--- src/rtl/demux_pkg.sv ---
// Shared types and defaults for the two-way slot router.
// Latency: n/a (package only).
// Backpressure: n/a (package only).
package demux_pkg;

    localparam int DEF_DATA_W = 32;
    localparam int DEF_CNT_W  = 8;

    // Occupancy of a one-entry holding slot.
    typedef enum logic {
        SLOT_EMPTY = 1'b0,
        SLOT_FULL  = 1'b1
    } slot_state_t;

endpackage

--- src/rtl/demux_slot.sv ---
// One-entry holding slot with a completed-transfer counter.
// Latency: a word loaded at edge N is presented (out_valid=1) right after edge N.
// Backpressure: holds its word while out_ready=0; the parent may only load when empty or draining.
//
// Ports:
//   clk, rst              clock, async active-high reset
//   load, load_data       write strobe and word from the router (already qualified by in_ready)
//   out_valid, out_ready  downstream handshake
//   out_data              held word, stable while full and not drained
//   cnt                   number of completed downstream transfers, wraps
module demux_slot
    import demux_pkg::*;
#(
    parameter int DATA_W = DEF_DATA_W,
    parameter int CNT_W  = DEF_CNT_W
) (
    input  logic              clk,
    input  logic              rst,
    input  logic              load,
    input  logic [DATA_W-1:0] load_data,
    input  logic              out_ready,
    output logic              out_valid,
    output logic [DATA_W-1:0] out_data,
    output logic [CNT_W-1:0]  cnt
);

    slot_state_t state, state_nxt;
    logic        drain;

    assign out_valid = (state == SLOT_FULL);
    assign drain     = out_valid & out_ready;

    always_ff @(posedge clk or posedge rst) begin
        if (rst) begin
            state <= SLOT_EMPTY;
        end else begin
            state <= state_nxt;
        end
    end

    always_comb begin
        state_nxt = state;
        case (state)
            SLOT_EMPTY: if (load)           state_nxt = SLOT_FULL;
            SLOT_FULL:  if (drain && !load) state_nxt = SLOT_EMPTY;
            default:                        state_nxt = SLOT_EMPTY;
        endcase
    end

    // The router only loads an empty or draining slot, so overwriting here
    // never destroys a word that has not been handed downstream.
    always_ff @(posedge clk or posedge rst) begin
        if (rst) begin
            out_data <= '0;
        end else if (load) begin
            out_data <= load_data;
        end
    end

    always_ff @(posedge clk or posedge rst) begin
        if (rst) begin
            cnt <= '0;
        end else if (drain) begin
            cnt <= cnt + 1'b1;
        end
    end

endmodule

--- src/rtl/demux_slot_router.sv ---
// Routes each upstream word to one of two one-entry output slots chosen by sel.
// Latency: one cycle from input acceptance to out*_valid.
// Backpressure: in_ready drops only when the selected slot is full and not draining; the other slot never blocks it.
//
// Ports:
//   clk, rst                          clock, async active-high reset
//   in_valid, in_ready, data_in, sel  upstream handshake, word and destination
//   out0_* / out1_*                   per-output valid/ready/data
//   cnt0 / cnt1                       completed transfers per output
module demux_slot_router
    import demux_pkg::*;
#(
    parameter int DATA_W = DEF_DATA_W,
    parameter int CNT_W  = DEF_CNT_W
) (
    input  logic              clk,
    input  logic              rst,
    input  logic              in_valid,
    output logic              in_ready,
    input  logic [DATA_W-1:0] data_in,
    input  logic              sel,
    output logic              out0_valid,
    input  logic              out0_ready,
    output logic [DATA_W-1:0] out0_data,
    output logic              out1_valid,
    input  logic              out1_ready,
    output logic [DATA_W-1:0] out1_data,
    output logic [CNT_W-1:0]  cnt0,
    output logic [CNT_W-1:0]  cnt1
);

    logic slot0_free;
    logic slot1_free;
    logic accept;
    logic load0;
    logic load1;

    // A slot can take a word when empty, or when its current word leaves
    // on this same edge. in_valid is deliberately not part of this term.
    assign slot0_free = ~out0_valid | out0_ready;
    assign slot1_free = ~out1_valid | out1_ready;
    assign in_ready   = sel ? slot1_free : slot0_free;

    assign accept = in_valid & in_ready;
    assign load0  = accept & ~sel;
    assign load1  = accept &  sel;

    demux_slot #(
        .DATA_W (DATA_W),
        .CNT_W  (CNT_W)
    ) u_slot0 (
        .clk       (clk),
        .rst       (rst),
        .load      (load0),
        .load_data (data_in),
        .out_ready (out0_ready),
        .out_valid (out0_valid),
        .out_data  (out0_data),
        .cnt       (cnt0)
    );

    demux_slot #(
        .DATA_W (DATA_W),
        .CNT_W  (CNT_W)
    ) u_slot1 (
        .clk       (clk),
        .rst       (rst),
        .load      (load1),
        .load_data (data_in),
        .out_ready (out1_ready),
        .out_valid (out1_valid),
        .out_data  (out1_data),
        .cnt       (cnt1)
    );

endmodule

--- config.mk ---
export PLATFORM = ihp-sg13g2
export DESIGN_NAME = demux_slot_router
export DESIGN_NICKNAME = d
export VERILOG_FILES = /design/src/rtl/demux_pkg.sv /design/src/rtl/demux_slot.sv /design/src/rtl/demux_slot_router.sv
export SDC_FILE = /design/constraint.sdc
export NUM_CORES = 1
export LEC_CHECK = 0
export BUFFER_PORTS_ARGS = -buffer_cell sg13g2_buf_2
export CORE_ASPECT_RATIO = 0.5
export CORE_UTILIZATION = 30
export DETAILED_ROUTE_END_ITERATION = 8
export PLACE_DENSITY = 0.56
export SLEW_MARGIN = 20
export SYNTH_ARGS = -nofsm -noshare
export SYNTH_HDL_FRONTEND = slang
export SYNTH_SLANG_ARGS = --single-unit
--- constraint.sdc ---
create_clock -name clk -period 5.7 [get_ports clk]
set_input_delay 1.425 -clock clk [delete_from_list [all_inputs] [get_ports clk]]
set_output_delay 1.425 -clock clk [all_outputs]
set_load 0.005 [all_outputs]
==> results.cfg, run 1 <==
[floorplan]
die-area_um2 = 31600
ios = 121
core_um2 = 19500
die-width_um = 234
rows = 26
start_util_pct = 30.5
tap-cell-count = 0
die_y_um = 135

[cells_and_area]
mostFrequentLayoutCell = buf_2
layout_common_cells = buf_2 (120), dfrbpq_1 (82), mux2_1 (61)
finalNetCount = 392
final_util_pct = 39.8
fill_cells = 1174
syn2layout_area_growth_pct = 30.4
n_antenna_cell = 0
stdcell_area_um2 = 7780
final_cells = 366
layout-drive-gt1-share_pct = 38.8

[logic_synthesis]
synth_comb_area_leader = multiplexers
ys_seq_elements = 82
synth_cell_types = 19
avgSynthCellArea_um2 = 29.4
syn_nets = 241
synth-compound-area-share_pct = 0
synth_simple_gate_area_share_pct = 4.47
synth-seq-area-share_pct = 67.4
synthCells = 203
synth.area.mux_share_pct = 19.9
netlist_area_um2 = 5960
synth_xor_area_share_pct = 3.89
yosysWarnings = 1
ys_dominant_reg_cell = dfrbpq_1

[sta]
setup_viol = 0
setup_ws_ps = 2410
drv_fanout = 1
slew_headroom_pct = 88.5
hold_viol_final = 0
maxSlewViolCount = 0
clock_skew_ps = 7.45
worst_slew_pin_slew_ps = 287
finalCritPeriodShare_pct = 57.7
fmax_ghz = 0.304
min_period_ps = 3290
rsz0062_at_grt = false
holdWs_ps = 277
finalSetupTns_ps = 0

[clock_network]
clk_pin_slew_ps = 30
h-tree-depth = 4
cts.sinks = 82
cts_setup_buffers = 0
cts_buffers = 17
clock_latency_ps = 290
holdBufCountCts = 0
cts_tree = built
clock_path_buffers = 2
cts_resized = 0
cts_root_buffer = buf_8

[global_routing]
grt_overflow = 0
antenna_found_initial = 0
grt_usage_pct = 4.95
grt_pass1_wl_mm = 17.2
grt_pass1_vias = 2255
grt_max_degree = 17

[worst_setup_path]
crit_top_cell = buf_2
crit_arrival_ps = 1870
slowest_delay_ps = 150
path_delay_family = buffers and inverters
path_max_fanout = 5
reg2reg_slack_ps = 4020
crit_required_ps = 4280
worst-setup-path-type = primary input to output pin
cp_slowest_cell = mux2_2
worstPathCellList = buf_2 -> nand2b_2 -> mux2_2 -> buf_2
startpoint_type = primary input
worst-path-buf-inv = 2
crit_path_end_kind = output pin

[run_status]
violations = max-fanout violations
status = complete, but fails checks

[placement]
postPlaceCellArea_um2 = 6950
hpwl_mm = 9.50
dp_cells = 335
place_ws_ps = 2400
routabilityCongestion = 0.494
portBuffers = 120

[power]
power_density_nw_per_um2 = 230
power_mw = 1.79
irDropWorstVdd_uv = 1660
leakage_nw = 796

[route]
routed_via_density = 5.55
ant_nets = 0
wire_per_inst_um = 32.0
vias = 2031
initialDrtViolationCount = 87
drt-pass1-iter-count = 4
drt_wl_total_mm = 11.7
drc = 0

[worst_hold_path]
worstHoldPathType = flip-flop to flip-flop

[run]
drv_cap = 0
==> kinds of logic after synthesis <==
family	after synthesis
flip-flops	82
buffers and inverters	11
XOR/XNOR	16
AND/OR/NAND/NOR	29
multiplexers	65
==> cells in the mapped netlist (all sizes together), types with 2 or more instances <==
library cell  number  area (um^2)
inv                3         16.3
nand4              2         21.8
nand3              6         54.4
xor2               4         58.1
nor2               2         14.5
and4               2         29.0
nor3               4         36.3
xnor2             12          174
dfrbpq            82         4020
mux2              65         1190
nand2b             2         23.6
buf                8          245
nand2              9         65.3
==> path summary, 6_finish.rpt <==
path                              startpoint              endpoint  cells after the start
hold reg to reg               u_slot0.cnt[7]        u_slot0.cnt[7]                      1
max in group asynchronous                rst  u_slot1.out_data[12]                      7
setup / recovery                  out0_ready              in_ready                      4
setup reg to reg           u_slot1.out_valid  u_slot1.out_data[18]                      6
hold / removal                u_slot0.cnt[7]        u_slot0.cnt[7]                      1
min in group asynchronous                rst  u_slot0.out_data[19]                      2
==> area by class of cell <==
class	count	area [um^2]	area share, %
Clock buffer	17	749	9.63
Timing Repair Buffer	140	1230	15.9
Clock inverter	14	76.2	0.980
Inverter	3	16.3	0.210
Multi-Input combinational cell	110	1690	21.7
Sequential cell	82	4020	51.6
==> registers in the layout (all words and copies together) (netlist names) <==
register,cells
u_slot0.out_data,32
u_slot0.cnt,8
u_slot0.out_valid,1
u_slot1.cnt,8
u_slot1.out_valid,1
u_slot1.out_data,32
==> where the power goes <==
| part | switching (mW) | internal [mW] |
|---|---|---|
| clock network | 0.187 | 0.427 |
| registers | 0.0569 | 0.921 |
| logic | 0.0742 | 0.125 |
| total | 0.318 | 1.47 |
==> metal layers <==
| layer | global-route usage (%) | up-vias | wire length (um) |
|---|---|---|---|
| Metal5 | 0 | - | 0 |
| Metal2 | 14.1 | 928 | 7560 |
| Metal1 | - | 1090 | - |
| Metal4 | 0 | 0 | 101 |
| Metal3 | 6.66 | 13 | 4050 |
(Power assumes the default switching activity.)
==> run 2, diff against run 1 <==
==> constraint.sdc (replaced) <==
create_clock -name clk -period 3.2 [get_ports clk]
set_input_delay 0.8 -clock clk [delete_from_list [all_inputs] [get_ports clk]]
set_output_delay 0.8 -clock clk [all_outputs]
set_load 0.005 [all_outputs]
==> run 2 against run 1 <==
Against the previous run: the run still ends with max-fanout violations unresolved; sequential power up 78%; critical path type unchanged; flip-flop and latch count unchanged; combinational power up 80%; die area unchanged; highest routed layer unchanged; global-route usage up 0.096 points; hold slack worse by 1.7 ps; core utilization about the same; critical path depth unchanged; final area up 0.12%; setup slack worse by 1300 ps; clock power up 79%; critical endpoint unchanged.
==> results.cfg, run 2 (synthesized netlist as in run 1, its figures left out) <==
[worst_setup_path]
startpoint_type = primary input
reg2regPathDepth = 5
crit_arrival_ps = 1250
worst-path-buf-inv = 2
crit_required_ps = 2400
crit_top_cell = buf_2
path_max_fanout = 5
worstPathCellList = buf_2 -> nand2b_2 -> mux2_2 -> buf_2
r2r-end = u_slot1.out_data[15]
reg2reg_slack_ps = 1710
worst-setup-path-type = primary input to output pin
crit_path_end_kind = output pin
worstReg2RegStart = u_slot1.out_valid
slowest_delay_ps = 150
path_delay_family = buffers and inverters
cp_slowest_cell = mux2_2

[sta]
clock_skew_ps = 2.53
min_period_ps = 2050
worst_slew_pin_slew_ps = 413
hold_viol_final = 0
fmax_ghz = 0.487
maxSlewViolCount = 0
setup_ws_ps = 1150
drv_fanout = 1
finalCritPeriodShare_pct = 64.1
holdWs_ps = 275
rsz0062_at_grt = false
finalSetupTns_ps = 0
slew_headroom_pct = 83.5
setup_viol = 0

[run_status]
violations = max-fanout violations
status = complete, but fails checks

[cells_and_area]
final_cells = 367
layout_common_cells = buf_2 (121), dfrbpq_1 (82), mux2_1 (61)
layout-drive-gt1-share_pct = 39.0
mostFrequentLayoutCell = buf_2
n_antenna_cell = 0
syn2layout_area_growth_pct = 30.6
seq_area_um2 = 4020
multi_input_area_um2 = 1690
fill_cells = 1163
top_regs = u_slot0.out_data: 32 flops, u_slot1.out_data: 32 flops
finalNetCount = 393

[route]
drc = 0
ant_nets = 0
routed_via_density = 5.71
drt-pass1-iter-count = 4
initialDrtViolationCount = 96
wire_per_inst_um = 31.8
vias = 2094
drt_wl_total_mm = 11.7

[placement]
hpwl_mm = 9.42
place_ws_ps = 1050
dp_cells = 336
portBuffers = 120
routabilityCongestion = 0.503

[global_routing]
grt_max_degree = 17
grt_usage_pct = 5.04
antenna_found_initial = 0
grt_pass1_vias = 2300
grt_pass1_wl_mm = 17.5
grt_overflow = 0

[floorplan]
core_um2 = 19500
tap-cell-count = 0
die_y_um = 135
start_util_pct = 30.5
die-area_um2 = 31600
die-width_um = 234
rows = 26
ios = 121

[power]
leakage_nw = 797
power_density_nw_per_um2 = 410
irDropWorstVdd_uv = 3100

[clock_network]
cts_resized = 0
cts_setup_buffers = 0
cts_tree = built
clock_path_buffers = 2
clk_pin_slew_ps = 30
h-tree-depth = 4
holdBufCountCts = 0
cts_buffers = 17
clock_latency_ps = 290
cts.sinks = 82
cts_root_buffer = buf_8

[worst_hold_path]
worstHoldPathType = flip-flop to flip-flop
hp-start = u_slot1.cnt[7]
holdPathEnd = u_slot1.cnt[7]
whs_path_depth = 1

[run]
drv_cap = 0
==> run 2: changes by cell type in the layout (fill, tap and decap cells not counted) <==
cell and change:
buf_2 +1
==> run 2: final cells by class <==
cell class / instances / area share (%)
multi-input cells: 110 / 21.6
inverters: 3 / 0.210
clock buffers: 17 / 9.62
clock inverters: 14 / 0.979
flip-flops and latches: 82 / 51.6
repair buffers: 141 / 16.0
==> run 2: worst max path at each step <==
stage,slack (ps),cells past startpoint,start,end
2_1_floorplan,770,1,rst,u_slot0.cnt[0]
3_3_place_gp,1100,6,out1_ready,u_slot1.out_data[9]
3_5_place_dp,1050,6,out1_ready,u_slot1.out_data[15]
4_1_cts,1140,4,out0_ready,in_ready
5_1_grt,1110,4,out0_ready,in_ready
6_report,1150,4,out0_ready,in_ready
==> run 2: power breakdown <==
group | switching [mW] | internal, mW
clock | 0.337 | 0.760
combinational | 0.135 | 0.224
sequential | 0.0969 | 1.64
==> run 2: per-layer routing <==
| layer | wire (um) | GRT usage [%] |
|---|---|---|
| Metal4 | 97 | 0 |
| Metal5 | 0 | 0 |
| Metal2 | 7360 | 14.3 |
| Metal3 | 4210 | 6.83 |
==> run 2: stage by stage <==
step | area, um^2 | power, mW | util, %
finish | 7790 | 3.19 | 39.9
global route | 7790 | 3.31 | 39.9
CTS | 7790 | 3.23 | 39.9
detailed placement | 6960 | 2.12 | 35.6
global placement | 6960 | 2.11 | 35.6
floorplan | 5960 | 1.89 | -
==> run 2: worst reg2reg max path, stage by stage (launching register included) <==
cell,delay (ps)
dfrbpq_1,220
nand2b_1,80
nor2b_1,370
buf_2,240
buf_1,240
mux2_1,220
==> run 3, diff against run 2 <==
--- a/config.mk
+++ b/config.mk
@@ -9,7 +9,7 @@
 export CORE_ASPECT_RATIO = 0.5
 export CORE_UTILIZATION = 30
 export DETAILED_ROUTE_END_ITERATION = 8
-export PLACE_DENSITY = 0.56
+export PLACE_DENSITY = 0.58
 export SLEW_MARGIN = 20
 export SYNTH_ARGS = -nofsm -noshare
 export SYNTH_HDL_FRONTEND = slang
==> constraint.sdc (replaced) <==
create_clock -name clk -period 1.7 [get_ports clk]
set_input_delay 0.425 -clock clk [delete_from_list [all_inputs] [get_ports clk]]
set_output_delay 0.425 -clock clk [all_outputs]
set_load 0.005 [all_outputs]
==> run 3 against run 2 <==
Against the previous run: the run still ends with max-fanout violations unresolved; non-clock buffer count grew 4; register-to-register slack lost 1100 ps; core utilization is 0.20 points higher; global-route usage grew 0.14 points; critical path type is now flip-flop to output pin.
==> results.cfg, run 3 (synthesized netlist as in run 1, its figures left out) <==
[clock_network]
cts_root_buffer = buf_8
cts_resized = 0
cts_tree = built
clk_pin_slew_ps = 30
cts.sinks = 82
cts_buffers = 17
clock_path_buffers = 2
holdBufCountCts = 0
cts_setup_buffers = 0
clock_latency_ps = 290
h-tree-depth = 4

[worst_setup_path]
path_max_fanout = 6
worst-setup-path-type = flip-flop to output pin
crit_end = in_ready
crit_arrival_ps = 860
crit_path_end_kind = output pin
worstReg2RegStart = u_slot0.out_valid
worstPathCellList = nand2b_1 -> mux2_2 -> buf_2
slowest_delay_ps = 230
cp.depth = 3
critPathLaunch = u_slot1.out_valid
reg2reg_slack_ps = 580
cp_slowest_cell = dfrbpq_1
r2r-end = u_slot0.out_data[3]
reg2regPathDepth = 5
path_delay_family = flip-flops
worst-path-buf-inv = 1
startpoint_type = flip-flop
crit_required_ps = 1270

[run_status]
status = complete, but fails checks
violations = max-fanout violations

[floorplan]
tap-cell-count = 0
die_y_um = 135
start_util_pct = 30.5
rows = 26
core_um2 = 19500
die-area_um2 = 31600
ios = 121
die-width_um = 234

[global_routing]
grt_pass1_vias = 2326
grt_pass1_wl_mm = 17.9
grt_overflow = 0
antenna_found_initial = 0
grt_usage_pct = 5.19
grt_max_degree = 17

[power]
pwr-share-seq_pct = 54.4
power_frac_clock_pct = 34.2
combPwrFrac_pct = 11.4
leakage_nw = 792
p_int_mw = 4.94
p_sw_mw = 1.07
irDropWorstVdd_uv = 7920
power_mw = 6.01
power_density_nw_per_um2 = 768
switching_share_pct = 17.7

[placement]
portBuffers = 120
place_ws_ps = 253
routabilityCongestion = 0.492
hpwl_mm = 9.94
postPlaceCellArea_um2 = 7000

[sta]
setup_viol = 0
rsz0062_at_grt = false
slew_headroom_pct = 89.0
setup_ws_ps = 414
clock_skew_ps = 2.69
finalSetupTns_ps = 0
drv_fanout = 1
hold_viol_final = 0
maxSlewViolCount = 0
finalCritPeriodShare_pct = 75.6
fmax_ghz = 0.778
min_period_ps = 1290
worst_slew_pin_slew_ps = 276

[route]
wire_per_inst_um = 32.5
drt-pass1-iter-count = 4
drt_wl_total_mm = 12.0
initialDrtViolationCount = 140
vias = 2090
drc = 0
ant_nets = 0
routed_via_density = 5.63

[cells_and_area]
multi_input_area_um2 = 1690
mostFrequentLayoutCell = buf_2
stdcell_area_um2 = 7830
layout_common_cells = buf_2 (125), dfrbpq_1 (82), mux2_1 (61)
top_regs = u_slot0.out_data: 32 flops, u_slot1.out_data: 32 flops
finalNetCount = 397
layout-drive-gt1-share_pct = 39.9
seq_area_um2 = 4020
syn2layout_area_growth_pct = 31.2
n_antenna_cell = 0
fill_cells = 1170

[worst_hold_path]
worstHoldPathType = flip-flop to flip-flop
hp-start = u_slot0.cnt[7]

[run]
drv_cap = 0
run 3: power groups by stage:
stage / logic [mW] / clock network (mW) / registers, mW
final: 0.686 / 2.05 / 3.27
after global routing: 0.751 / 2.18 / 3.31
after CTS: 0.706 / 2.10 / 3.28
after global placement: 0.691 / 0 / 3.28
after floorplan: 0.299 / 0 / 3.26
after detailed placement: 0.705 / 0 / 3.29
run 3: worst register-to-register path, stage delays in order, from the launching register on:
cell and delay [ps]:
dfrbpq_1 240, nand2b_2 80, nand3b_1 60, buf_1 170, buf_1 250, mux2_1 210
run 3: per-stage QoR:
step | std cells | util (%) | hold slack (ps)
floorplan | 203 | - | 264
detailed placement | 340 | 35.8 | 285
global route | 371 | 40.1 | 313
global placement | 340 | 35.8 | 267
CTS | 371 | 40.1 | 293
finish | 371 | 40.1 | 286
run 3: final cells by class:
type | instances | area share [%]
multi-input combinational | 110 | 21.5
sequential | 82 | 51.3
clock buffer | 17 | 9.58
clock inverter | 14 | 0.974
timing repair buffer | 145 | 16.3
inverter | 3 | 0.232
run 3: worst min path at each step:
stage,endpoint,slack (ps),cells past startpoint
final,u_slot0.cnt[7],290,1
after detailed placement,u_slot1.cnt[4],290,1
after floorplan,u_slot0.cnt[7],260,1
after global routing,u_slot0.cnt[7],310,1
after global placement,u_slot1.cnt[7],270,1
after CTS,u_slot1.cnt[4],290,1
run 3: metal layers:
layer,track usage (%),wire [um]
Metal2,15.2,7810
Metal4,0,147
Metal5,0,0
Metal3,6.68,4080
